$ cat config.mk
export PLATFORM = asap7
export DESIGN_NAME = gfp_to_fp_pipe_flat
export DESIGN_NICKNAME = d
export VERILOG_FILES = /design/src/rtl/gfp_to_fp_pipe_pkg.sv /design/src/rtl/gfp_to_fp_pipe_if.sv /design/src/rtl/gfp_to_fp_pipe_lzc.sv /design/src/rtl/gfp_to_fp_pipe.sv /design/src/flat_wrapper.sv
export SDC_FILE = /design/constraint.sdc
export NUM_CORES = 2
export LEC_CHECK = 0
export CAP_MARGIN = 20
export CORE_MARGIN = 2.5
export CORE_UTILIZATION = 32
export CORNER = TC
export CTS_CLUSTER_SIZE = 14
export DETAILED_ROUTE_END_ITERATION = 6
export DONT_BUFFER_PORTS = 1
export PLACE_DENSITY = 0.58
export SETUP_SLACK_MARGIN = 2.0
export SLEW_MARGIN = 20
export SYNTH_ARGS = -nofsm -noshare
export SYNTH_HDL_FRONTEND = slang
export SYNTH_HIERARCHICAL = 1
export SYNTH_MINIMUM_KEEP_SIZE = 0
export SYNTH_SLANG_ARGS = --single-unit
$ cat constraint.sdc
# times in ps, capacitances in fF
create_clock -name i_clk -period 1219 [get_ports i_clk]
set_clock_uncertainty 5 [all_clocks]
set_input_delay 60.95 -clock i_clk [delete_from_list [all_inputs] [get_ports i_clk]]
set_output_delay 60.95 -clock i_clk [all_outputs]
set_load 5 [all_outputs]
$ cat src/rtl/gfp_to_fp_pipe_pkg.sv
// gfp_conv_pkg: shared types and helpers for the GFP-to-float converter.
// Holds the rounding-mode enum, standard float field widths and the helpers
// that derive exponent bias and packed result width from the field widths.
package gfp_conv_pkg;

   typedef enum logic {
      RNE = 1'b0,   // round to nearest, ties to even
      RTZ = 1'b1    // round toward zero (truncate)
   } round_mode_e;

   localparam int FP16_EXP_W = 5;
   localparam int FP16_MAN_W = 10;
   localparam int BF16_EXP_W = 8;
   localparam int BF16_MAN_W = 7;
   localparam int FP32_EXP_W = 8;
   localparam int FP32_MAN_W = 23;

   // Exponent bias for an IEEE-style exponent field of exp_w bits.
   function automatic int fp_bias(input int exp_w);
      return (1 << (exp_w - 1)) - 1;
   endfunction

   // Packed {sign, exp, frac} width of one converted lane.
   function automatic int fp_width(input int exp_w, input int man_w);
      return 1 + exp_w + man_w;
   endfunction

endpackage

$ cat src/rtl/gfp_to_fp_pipe_if.sv
// gfp_to_fp_pipe_if: beat-level bus of the GFP-to-float converter.
// Handshake: a beat moves on a side whenever that side's valid and ready are
// both high on a rising clock edge; a producer holding valid high keeps its
// payload stable until the transfer happens.
// Status signals exist only when GFP_CONV_STATUS_EN is defined.
interface gfp_to_fp_pipe_if #(
   parameter int NUM_LANES = 4,
   parameter int MANT_W    = 32,
   parameter int EXP_IN_W  = 8,
   parameter int OUT_W     = 16
);
   logic                          i_valid;
   logic                          o_ready;
   logic [NUM_LANES*MANT_W-1:0]   i_mantissa;
   logic [NUM_LANES*EXP_IN_W-1:0] i_exponent;
   logic                          i_round_mode;
   logic                          o_valid;
   logic                          i_ready;
   logic [NUM_LANES*OUT_W-1:0]    o_result;
`ifdef GFP_CONV_STATUS_EN
   logic [NUM_LANES*3-1:0]        o_status;
   logic [2:0]                    o_status_sticky;
   logic                          i_status_clr;

   modport master (
      output i_valid, i_mantissa, i_exponent, i_round_mode, i_ready, i_status_clr,
      input  o_ready, o_valid, o_result, o_status, o_status_sticky
   );
   modport slave (
      input  i_valid, i_mantissa, i_exponent, i_round_mode, i_ready, i_status_clr,
      output o_ready, o_valid, o_result, o_status, o_status_sticky
   );
`else
   modport master (
      output i_valid, i_mantissa, i_exponent, i_round_mode, i_ready,
      input  o_ready, o_valid, o_result
   );
   modport slave (
      input  i_valid, i_mantissa, i_exponent, i_round_mode, i_ready,
      output o_ready, o_valid, o_result
   );
`endif
endinterface

$ cat src/rtl/gfp_to_fp_pipe_lzc.sv
// gfp_lzc: combinational leading-zero counter. An all-zero input gives WIDTH.
module gfp_lzc #(
   parameter int WIDTH = 32
) (
   input  logic [WIDTH-1:0]       data_i,
   output logic [$clog2(WIDTH):0] count_o
);
   localparam int CNT_W = $clog2(WIDTH) + 1;

   // Scan upward so the highest set bit is the last one to write the count.
   always_comb begin
      count_o = CNT_W'(WIDTH);
      for (int i = 0; i < WIDTH; i++) begin
         if (data_i[i]) count_o = CNT_W'(WIDTH - 1 - i);
      end
   end
endmodule

$ cat src/rtl/gfp_to_fp_pipe.sv
// gfp_to_fp_pipe: converts NUM_LANES GFP values (signed mantissa, unbiased
// signed exponent) into {sign, exp, frac} floats, two registered stages with
// valid/ready backpressure. Stage 1 normalises, stage 2 rounds and packs.
// Define GFP_CONV_STATUS_EN to add per-lane and sticky status outputs.
module gfp_to_fp_pipe
   import gfp_conv_pkg::*;
#(
   parameter int NUM_LANES = 4,
   parameter int MANT_W    = 32,
   parameter int EXP_IN_W  = 8,
   parameter int OUT_EXP_W = 5,
   parameter int OUT_MAN_W = 10,
   parameter int SATURATE  = 0
) (
   input logic             i_clk,
   input logic             i_reset_n,
   gfp_to_fp_pipe_if.slave bus
);
   localparam int OUT_W   = fp_width(OUT_EXP_W, OUT_MAN_W);
   localparam int FIELD_W = OUT_EXP_W + OUT_MAN_W;
   localparam int BIAS    = fp_bias(OUT_EXP_W);
   localparam int LZ_W    = $clog2(MANT_W) + 1;
   localparam int E_W     = EXP_IN_W + $clog2(MANT_W) + 3;
   localparam int EXP_MAX = (1 << OUT_EXP_W) - 1;
   localparam int SH_CAP  = OUT_MAN_W + 2;

   // Stage 1 registers
   logic                       s1_valid_q;
   round_mode_e                s1_rm_q;
   logic [NUM_LANES-1:0]       s1_sign_q, s1_zero_q;
   logic [MANT_W-1:0]          s1_norm_q [NUM_LANES];
   logic [LZ_W-1:0]            s1_lz_q   [NUM_LANES];
   logic signed [EXP_IN_W-1:0] s1_exp_q  [NUM_LANES];
   // Stage 2 registers
   logic                       s2_valid_q;
   logic [NUM_LANES*OUT_W-1:0] s2_res_q;
   // Next-state values
   logic [NUM_LANES-1:0]       sign_d, zero_d;
   logic [MANT_W-1:0]          abs_w     [NUM_LANES];
   logic [MANT_W-1:0]          norm_d    [NUM_LANES];
   logic [LZ_W-1:0]            lz_d      [NUM_LANES];
   logic [NUM_LANES*OUT_W-1:0] res_d;
   logic                       s1_adv, s2_adv;
`ifdef GFP_CONV_STATUS_EN
   logic [NUM_LANES*3-1:0]     stat_d, s2_stat_q;
   logic [2:0]                 sticky_q, beat_or_w;
`endif

   // A stage may load when it is empty or its contents move on this edge.
   assign s2_adv      = !s2_valid_q || bus.i_ready;
   assign s1_adv      = !s1_valid_q || s2_adv;
   assign bus.o_ready = s1_adv;
   assign bus.o_valid = s2_valid_q;
   assign bus.o_result = s2_res_q;

   for (genvar g = 0; g < NUM_LANES; g++) begin : g_lane
      logic signed [E_W-1:0]   e_w;
      logic [E_W-1:0]          sh_w;
      logic [MANT_W-2:0]       shifted_w;
      logic [OUT_MAN_W-1:0]    frac_w;
      logic [OUT_EXP_W-1:0]    efield_w;
      logic [FIELD_W-1:0]      sum_w;
      logic                    lost_w, guard_w, sticky_w, inc_w, ovf_w;
      logic [OUT_W-1:0]        res_w;

      // Stage 1: sign, exact magnitude (most-negative input stays exact), normalisation.
      assign sign_d[g] = bus.i_mantissa[g*MANT_W + MANT_W - 1];
      assign abs_w[g]  = sign_d[g] ? (~bus.i_mantissa[g*MANT_W +: MANT_W] + MANT_W'(1))
                                   : bus.i_mantissa[g*MANT_W +: MANT_W];
      assign zero_d[g] = (abs_w[g] == '0);
      gfp_lzc #(.WIDTH(MANT_W)) u_lzc (.data_i(abs_w[g]), .count_o(lz_d[g]));
      assign norm_d[g] = abs_w[g] << lz_d[g];

      // Stage 2: bias the exponent, denormalise if needed, round, detect overflow, pack.
      always_comb begin
         e_w       = E_W'(s1_exp_q[g]) + E_W'(MANT_W - 1 + BIAS) - E_W'(s1_lz_q[g]);
         sh_w      = '0;
         shifted_w = s1_norm_q[g][MANT_W-2:0];
         lost_w    = 1'b0;
         efield_w  = e_w[OUT_EXP_W-1:0];
         if (e_w < 1) begin
            sh_w = E_W'(1 - e_w);
            if (sh_w > E_W'(SH_CAP)) sh_w = E_W'(SH_CAP);
            shifted_w = (MANT_W-1)'(s1_norm_q[g] >> sh_w);
            lost_w    = |(s1_norm_q[g] & ~({MANT_W{1'b1}} << sh_w));
            efield_w  = '0;
         end
         frac_w   = shifted_w[MANT_W-2 -: OUT_MAN_W];
         guard_w  = shifted_w[MANT_W-2-OUT_MAN_W];
         sticky_w = lost_w | (|shifted_w[MANT_W-3-OUT_MAN_W:0]);
         inc_w    = (s1_rm_q == RNE) && guard_w && (sticky_w || frac_w[0]);
         // A fraction carry ripples into the exponent field naturally.
         sum_w    = {efield_w, frac_w} + FIELD_W'(inc_w);
         ovf_w    = (e_w >= EXP_MAX) || (sum_w[FIELD_W-1 -: OUT_EXP_W] == {OUT_EXP_W{1'b1}});
         if (s1_zero_q[g])
            res_w = '0;
         else if (ovf_w && (SATURATE != 0 || s1_rm_q == RTZ))
            res_w = {s1_sign_q[g], OUT_EXP_W'(EXP_MAX - 1), {OUT_MAN_W{1'b1}}};
         else if (ovf_w)
            res_w = {s1_sign_q[g], {OUT_EXP_W{1'b1}}, {OUT_MAN_W{1'b0}}};
         else
            res_w = {s1_sign_q[g], sum_w};
      end
      assign res_d[g*OUT_W +: OUT_W] = res_w;
`ifdef GFP_CONV_STATUS_EN
      // {overflow, underflow to zero/denormal, inexact}; an exact zero input flags nothing.
      assign stat_d[g*3 +: 3] = {
         !s1_zero_q[g] && ovf_w,
         !s1_zero_q[g] && !ovf_w && (sum_w[FIELD_W-1 -: OUT_EXP_W] == '0),
         !s1_zero_q[g] && (guard_w || sticky_w || ovf_w)};
`endif
   end

   // Stage 1 register: capture the normalised beat when it can advance.
   always_ff @(posedge i_clk or negedge i_reset_n) begin
      if (!i_reset_n) begin
         s1_valid_q <= 1'b0;
         s1_rm_q    <= RNE;
         s1_sign_q  <= '0;
         s1_zero_q  <= '0;
         for (int k = 0; k < NUM_LANES; k++) begin
            s1_norm_q[k] <= '0;
            s1_lz_q[k]   <= '0;
            s1_exp_q[k]  <= '0;
         end
      end else if (s1_adv) begin
         s1_valid_q <= bus.i_valid;
         if (bus.i_valid) begin
            s1_rm_q   <= round_mode_e'(bus.i_round_mode);
            s1_sign_q <= sign_d;
            s1_zero_q <= zero_d;
            for (int k = 0; k < NUM_LANES; k++) begin
               s1_norm_q[k] <= norm_d[k];
               s1_lz_q[k]   <= lz_d[k];
               s1_exp_q[k]  <= bus.i_exponent[k*EXP_IN_W +: EXP_IN_W];
            end
         end
      end
   end

   // Stage 2 register: output beat, held unchanged while downstream stalls.
   always_ff @(posedge i_clk or negedge i_reset_n) begin
      if (!i_reset_n) begin
         s2_valid_q <= 1'b0;
         s2_res_q   <= '0;
`ifdef GFP_CONV_STATUS_EN
         s2_stat_q  <= '0;
`endif
      end else if (s2_adv) begin
         s2_valid_q <= s1_valid_q;
         if (s1_valid_q) begin
            s2_res_q  <= res_d;
`ifdef GFP_CONV_STATUS_EN
            s2_stat_q <= stat_d;
`endif
         end
      end
   end

`ifdef GFP_CONV_STATUS_EN
   // OR the per-lane flags of the current output beat.
   always_comb begin
      beat_or_w = '0;
      for (int k = 0; k < NUM_LANES; k++) beat_or_w = beat_or_w | s2_stat_q[k*3 +: 3];
   end

   // Sticky status accumulates transferred beats; a clear overrides a same-cycle set.
   always_ff @(posedge i_clk or negedge i_reset_n) begin
      if (!i_reset_n)                        sticky_q <= '0;
      else if (bus.i_status_clr)             sticky_q <= '0;
      else if (s2_valid_q && bus.i_ready)    sticky_q <= sticky_q | beat_or_w;
   end

   assign bus.o_status        = s2_stat_q;
   assign bus.o_status_sticky = sticky_q;
`endif

endmodule

$ cat src/flat_wrapper.sv
// flat-port wrapper written by rule: the top's interface ports become plain ports
module gfp_to_fp_pipe_flat import gfp_conv_pkg::*;
#(
   parameter int NUM_LANES = 4,
   parameter int MANT_W    = 32,
   parameter int EXP_IN_W  = 8,
   parameter int OUT_EXP_W = 5,
   parameter int OUT_MAN_W = 10,
   parameter int SATURATE  = 0
)
  (i_clk, i_reset_n, bus_i_valid, bus_i_mantissa, bus_i_exponent, bus_i_round_mode, bus_i_ready, bus_o_ready, bus_o_valid, bus_o_result);
  gfp_to_fp_pipe_if #(.NUM_LANES(NUM_LANES), .MANT_W(MANT_W), .EXP_IN_W(EXP_IN_W), .OUT_W((16))) bus_i ();
  input logic i_clk;
  input logic i_reset_n;
  input wire logic [$bits(bus_i.i_valid)-1:0] bus_i_valid;
  input wire logic [$bits(bus_i.i_mantissa)-1:0] bus_i_mantissa;
  input wire logic [$bits(bus_i.i_exponent)-1:0] bus_i_exponent;
  input wire logic [$bits(bus_i.i_round_mode)-1:0] bus_i_round_mode;
  input wire logic [$bits(bus_i.i_ready)-1:0] bus_i_ready;
  output wire logic [$bits(bus_i.o_ready)-1:0] bus_o_ready;
  output wire logic [$bits(bus_i.o_valid)-1:0] bus_o_valid;
  output wire logic [$bits(bus_i.o_result)-1:0] bus_o_result;
  assign bus_i.i_valid = bus_i_valid;
  assign bus_i.i_mantissa = bus_i_mantissa;
  assign bus_i.i_exponent = bus_i_exponent;
  assign bus_i.i_round_mode = bus_i_round_mode;
  assign bus_i.i_ready = bus_i_ready;
  assign bus_o_ready = bus_i.o_ready;
  assign bus_o_valid = bus_i.o_valid;
  assign bus_o_result = bus_i.o_result;
  gfp_to_fp_pipe #(.NUM_LANES(NUM_LANES), .MANT_W(MANT_W), .EXP_IN_W(EXP_IN_W), .OUT_EXP_W(OUT_EXP_W), .OUT_MAN_W(OUT_MAN_W), .SATURATE(SATURATE)) u_core (.i_clk(i_clk), .i_reset_n(i_reset_n), .bus(bus_i));
endmodule
### Word level (Yosys, flattened, before mapping)

Index checks and enable logic that the tools add are counted.

* bits in read-only memories: 0
* flip-flop bits (word level): 259
* bits in writable memories: 0
* memories: 0
* word-level logic and storage cells: 285
* output and inout bits: 66
* input port bits: 165
* bits in latches: 0

* eq/ne operators: 4
* $add $sub $neg: 20
* shifts and indexed selects: 12
* bitwise operators: 17
* multiply operators: 0
* div/mod/pow operators: 0
* magnitude comparators: 12
* reductions and logical operators: 38
* muxes and demuxes: 164

Operators with widths (count)
* 6-bit 2-to-1 mux: 128
* 32-bit inverter: 8
* 16-bit 2-to-1 mux: 12
* 32-bit by 1-bit adder with 32-bit output (second input constant): 4
* 32-bit bitwise AND: 4
* 32-bit logical NOT: 4
* 32-bit 2-to-1 mux: 4
* 32-bit OR reduction: 4
* 32-bit by 16-bit << shifter with 32-bit output (first input constant): 4
* 32-bit by 6-bit << shifter with 32-bit output: 4
* 32-bit by 16-bit >> shifter with 31-bit output: 4
* 31-bit 2-to-1 mux: 4
* 15-bit 2-to-1 mux: 8
* 20-bit OR reduction: 4
* 16-bit by 6-bit >= comparator with 1-bit output (second input constant): 4
* 16-bit by 4-bit > comparator with 1-bit output (second input constant): 4
* 16-bit by 2-bit < comparator with 1-bit output (second input constant): 4
* 16-bit by 6-bit subtractor with 16-bit output: 4
* 2-bit by 16-bit subtractor with 16-bit output (first input constant): 4
* 15-bit by 1-bit adder with 15-bit output: 4
* 8-bit by 7-bit adder with 9-bit output (second input constant): 4
* 5-bit equality test (second input constant): 4
* 5-bit 2-to-1 mux: 4
* 1-bit logical AND: 12
* 6 further kinds: 23

### Logic depth before layout (Yosys ltp)

* word-level depth: 36
* gate-level depth with buffers: 27
* mapped depth without buffers: 26

### Hierarchy

The synthesis kept the hierarchy.

Modules (own cells, without submodules)
* gfp_to_fp_pipe: seq. area each 98.182 µm², cells each 3967, times used 1, area each 462.755 µm²
* gfp_lzc: seq. area each 0.000 µm², cells each 75, times used 4, area each 6.605 µm²

### Worst setup path after synthesis

Ideal clock, no wire load.

* path kind: register to register
* start: register u_core/s1_lz_q[18] in the netlist's numbering
* end: register u_core.s2_res_q[2] (netlist: u_core/bus.o_result[2])
* setup time: 27.4 ps
* cell stages (with the launch flop): 26
* buffers on the path: 2
* slack: 315.6 ps
* period minus slack after synthesis: 903.4 ps
* arrival time: 871.0 ps
* required time: 1186.6 ps
* path through: DFFASRHQNx1 INVx1 NAND2x1 BUFx2 AND2x2 FAx1 AO21x1 AO31x2 OA21x2 AO21x1 AO22x1 FAx1 INVx1 AND4x1 AOI22x1 BUFx2 OR3x1 OA211x2 OR3x1 AO21x1 OR3x2 OR5x1 AO22x1 OR5x1 OA211x2 OAI22x1

* cells in the longest elaborated chain, start to end: 19
* elaborated cells on any way between the ends: 27
* classes of those cells: 3 x add/sub; 3 x order compare; 1 x eq/ne; 2 x shift; 8 x mux; 3 x bitwise; 7 x reduce/logical

RTL lines
* from (decl): RTL line gfp_to_fp_pipe.sv:32 `logic [LZ_W-1:0] s1_lz_q [NUM_LANES];`
* from (signal, indexed assignment): RTL line gfp_to_fp_pipe.sv:134 `s1_lz_q[k] <= lz_d[k];`
* 16-bit by 6-bit subtractor with 16-bit output *: RTL line gfp_to_fp_pipe.sv:76 `e_w = E_W'(s1_exp_q[g]) + E_W'(MANT_W - 1 + BIAS) - E_W'(s1_lz_q[g]);`
* 2-bit by 16-bit subtractor with 16-bit output: RTL line gfp_to_fp_pipe.sv:82 `sh_w = E_W'(1 - e_w);`
* 16-bit by 4-bit > comparator with 1-bit output: RTL line gfp_to_fp_pipe.sv:83 `if (sh_w > E_W'(SH_CAP)) sh_w = E_W'(SH_CAP);`
* 16-bit 2-to-1 mux: RTL line gfp_to_fp_pipe.sv:83
* 16-bit 2-to-1 mux: RTL line gfp_to_fp_pipe.sv:81 `if (e_w < 1) begin`
* 32-bit by 16-bit << shifter with 32-bit output: RTL line gfp_to_fp_pipe.sv:85 `lost_w = |(s1_norm_q[g] & ~({MANT_W{1'b1}} << sh_w));`
* 32-bit inverter: RTL line gfp_to_fp_pipe.sv:85
* 32-bit bitwise AND: RTL line gfp_to_fp_pipe.sv:85
* [3 not listed]
* 1-bit logical OR: RTL line gfp_to_fp_pipe.sv:91 `inc_w = (s1_rm_q == RNE) && guard_w && (sticky_w || frac_w[0]);`
* 1-bit logical AND: RTL line gfp_to_fp_pipe.sv:91
* 15-bit by 1-bit adder with 15-bit output: RTL line gfp_to_fp_pipe.sv:93 `sum_w = {efield_w, frac_w} + FIELD_W'(inc_w);`
* 5-bit equality test: RTL line gfp_to_fp_pipe.sv:94 `ovf_w = (e_w >= EXP_MAX) || (sum_w[FIELD_W-1 -: OUT_EXP_W] == {OUT_EXP_W{1'b1}});`
* 1-bit logical OR: RTL line gfp_to_fp_pipe.sv:94
* 15-bit 2-to-1 mux / 1-bit logical AND (equally long branches): RTL line gfp_to_fp_pipe.sv:99, gfp_to_fp_pipe.sv:97
* 15-bit 2-to-1 mux *: RTL line gfp_to_fp_pipe.sv:97 `else if (ovf_w && (SATURATE != 0 || s1_rm_q == RTZ))`
* 16-bit 2-to-1 mux *: RTL line gfp_to_fp_pipe.sv:95 `if (s1_zero_q[g])`
* to (signal assigned): RTL line gfp_to_fp_pipe.sv:152 `s2_res_q <= res_d;`
* to (decl): RTL line gfp_to_fp_pipe.sv:36 `logic [NUM_LANES*OUT_W-1:0] s2_res_q;`

Mark *: on every way between the ends. The rest lies on a longest branch, timed or not. The select of a mux whose other input is x is not followed.
A chain may end at the register's enable or synchronous reset.

### Worst setup path in the final report

* start: register u_core/s1_lz_q[18] in the netlist's numbering
* end: register u_core.s2_res_q[5] (netlist: u_core/bus.o_result[5])

The elaborated chain is that of the path after synthesis.

==> metrics.txt <==
ys async rst share=between 90% and 100%; initial DRC count=between 1000 and 1500; CTS Buffer Depth=3; CP Launch Type=register; DR WL/cell=around 2.9 um; Port Buffers=0; routed wire length=around 14000 um; Core Rows=about 140; non-filler cells in the finished layout=~4800; setup ws final=approximately 170 ps; RSZ-0062 raised after global routing=false; cell area power density=between 3000 and 4000 nW/um2; Final HPWL DP=10500 um; xor and xnor fraction of the mapped netlist area=~7.5%; CP max FO=33; final setup TNS=0 ps; complex-gate fraction of the synthesized area=35.0%; status=complete, no violations; placed inst area=just under 500 um2; Max-Cap Viols=0; Pwr Total=~1.8 mW; Worst Path Arrival=between 1000 and 1500 ps; critical-path cell list=INVx1 -> NAND2x1 -> AND2x2 -> FAx1 -> AO21x1 -> AO31x2 -> OA21x2 -> AO21x1 -> AO22x1 -> FAx1 -> INVx1 -> AND4x1 -> AO22x2 -> NAND2x1 -> OA211x2 -> AO211x2 -> AO221x1 -> OR3x2 -> OR5x1 -> AO22x1 -> OR5x1 -> OA211x2 -> OAI22x1; Setup CP Type=reg -> reg; multi-input logic area=between 300 and 400 um2; endpoints failing hold=0; Pleak=367 nW; post-layout util=33.6%; routing usage on M3=15.5%; Synth warnings=37; antenna violation net count after detailed routing=0; share of the synthesized area in the top cell type=between 20% and 30%; Nets=roughly 4600; M2 Resource Use GR=around a fifth; GRT overflow=0; boundary pin count=about 230; Avg Cell Area, Syn=about 0.11 um2; total track usage=7.98%; RD Place Congestion=0.602; main flop type after synthesis=DFFASRHQNx1; Core Area=approximately 1500 um2; Post-CTS Setup Bufs=0; Setup-failing EPs final=0; Tcrit/Tclk final=between 80 and 90%; first-pass GRT wire length=20200 um; worst ir drop on vdd=around 0.0011 V; Placed Cells=4649; slowest CP cell=AO22x2; number of global-route vias before repair=34900; Syn Inst Count=4267; crit end category=register; share of cells above drive strength 1=a little under a third; fmax=955 MHz; M4 usage=2.11%; largest net degree at the start of global routing=~110; CTS Buf Count=23; CTS Sinks=~260; Fin Hold WS=~6.2 ps; FF+latch area=between 90 and 100 um2; crit path buf inv count=2; fin area=a little over 500 um2; count leader, synth=AO21x1; Skew-Pair Late Insertion Delay=97 ps; DRC errors left=0; DRT Pass-1 Iters=4; Final Max Slew Viols=0; Die Area=just under 2000 um2; H-tree depth=1; Tightest Hold Check Type=in -> reg; largest family of logic cells by synthesized area=compound AO/OA/AOI/OAI gates; adder-cell area share of the yosys netlist=less than 1%; Root Driver=BUFx8; Cell variety after synth=52; Die X=between 40 and 50 um; commonest cells in the netlist=AO21x1 (506), INVx1 (405), OA21x2 (311), NAND2x1 (260), DFFASRHQNx1 (259); worst-margin pin slew=around 240 ps; # fillers=between 7000 and 8000; Relative slew margins=between 20% and 30%; Vias/cell=roughly 8.5; GRT Max-Usage Layer=M2; sequential share of the synthesized area=~20%; Simple-Gate Fraction of Synth Area=a little under 30%; Synth Register Bits=~260; CTS tree=done; Area Overhead vs Synth=4.22%; initial core utilization=roughly 32%; CP peak stage delay=75 ps; CP delay by family, top=compound AO/OA/AOI/OAI gates; Yosys top cell by area=DFFASRHQNx1; via count=40900; Die Height=between 40 and 50 um; ANT cells=0; dpl ws=between 150 and 200 ps; worst path required time=1285 ps; register clock-pin slew on the reported worst setup and hold paths=around 14 ps; top cells by area, synth=DFFASRHQNx1 (20%), AO21x1 (9.0%), OA21x2 (6.5%); fin crit period=roughly 1000 ps; area of the mapped netlist=a little under 500 um2
[flip-flops by register name (all words and copies together), names as in the netlist]
name and count:
u_core/s1_zero_q 4, u_core/s1_norm_q 128, u_core/s1_sign_q 4, u_core/s1_exp_q 32, u_core/s1_lz_q 24, u_core/s1_rm_q 1
u_core/bus.o_result 64, u_core/s1_valid_q 1, u_core/bus.o_valid 1
[kinds of logic after synthesis]
group | Yosys count
fa+ha+maj | 13
buf+inv | 668
other cells | 1
compound gates | 1541
flops | 259
simple gates | 1558
xor+xnor | 227
[path summary, 6_finish.rpt]
path / startpoint / end / slack [ps] / cells past startpoint
max reg2reg: u_core/s1_lz_q[18] / u_core/bus.o_result[5] / 172 / 23
min in group asynchronous: i_reset_n / u_core/s1_zero_q[0] / 11 / 4
min reg2reg: u_core/bus.o_result[31] / u_core/bus.o_result[31] / 53 / 1
max: u_core/s1_lz_q[18] / u_core/bus.o_result[5] / 172 / 23
min: bus_i_exponent[30] / u_core/s1_exp_q[6] / 6 / 3
max in group asynchronous: i_reset_n / u_core/s1_norm_q[123] / 1072 / 5
[repair_timing]
| item | in CTS | in global routing |
|---|---|---|
| endpoints found under the hold margin | 180 | 0 |
| setup endpoints to repair | 0 | 0 |
| hold buffers | 110 | 0 |
[routing by layer]
layer,wire [um],up-vias
M7,0,-
M6,0,0
M5,338,0
M4,1290,201
M3,6360,2334
M2,5700,23000
M1,-,15400
[power breakdown]
group	internal [mW]	switching (mW)	total, mW	leakage (nW)
Clock	0.129	0.101	0.230	12.1
Combinational	0.523	0.652	1.18	311
Sequential	0.312	0.0796	0.392	43.6
Total	0.965	0.833	1.80	367
[worst register-to-register path, stage delays in order (launching register included)]
cell         delay, ps
DFFASRHQNx1         61
INVx1               17
NAND2x1             54
AND2x2              40
FAx1                34
AO21x1              37
AO31x2              27
OA21x2              27
AO21x1              21
AO22x1              30
FAx1                62
INVx1               29
AND4x1              47
AO22x2              75
NAND2x1             82
OA211x2             70
AO211x2             26
AO221x1             29
OR3x2               46
OR5x1               57
AO22x1              31
OR5x1               54
OA211x2             45
OAI22x1             15
[placed cells by master (no fill, tap or decap), types with 7 or more instances in the layout]
master and count:
DFFASRHQNx1 259, BUFx3 20, OAI22x1 42, INVx1 405
AO32x1 87, AO221x1 48, AO31x2 15, AOI211x1 19
OAI21x1 101, AOI21x1 104, AND4x1 61, AO21x1 506
OR5x1 54, OA22x2 29, BUFx16f 20, AND3x1 201
XNOR2x2 134, NAND2x1 260, XOR2x2 88, OA21x2 311
AO22x1 55, FAx1 7, OR4x1 74, AO211x2 7
TIEHIx1 259, AO222x2 7, NAND3x1 17, NOR2x1 211
OA31x2 10, AND5x1 29, OR3x1 243, BUFx2 110
AND2x2 199, OA211x2 166, AOI22x1 17, OR2x2 184
NOR3x1 17
[layout make-up]
| cell class | count | area share [%] |
|---|---|---|
| Clock buffer | 26 | 1.45 |
| Clock inverter | 3 | 0.0744 |
| Inverter | 407 | 3.50 |
| Multi-Input combinational cell | 3339 | 69.3 |
| Sequential cell | 259 | 19.3 |
| Tap cell | 361 | 2.06 |
| Tie cell | 259 | 2.22 |
| Timing Repair Buffer | 134 | 2.11 |
Note: power is estimated with default switching activity, not from simulation.
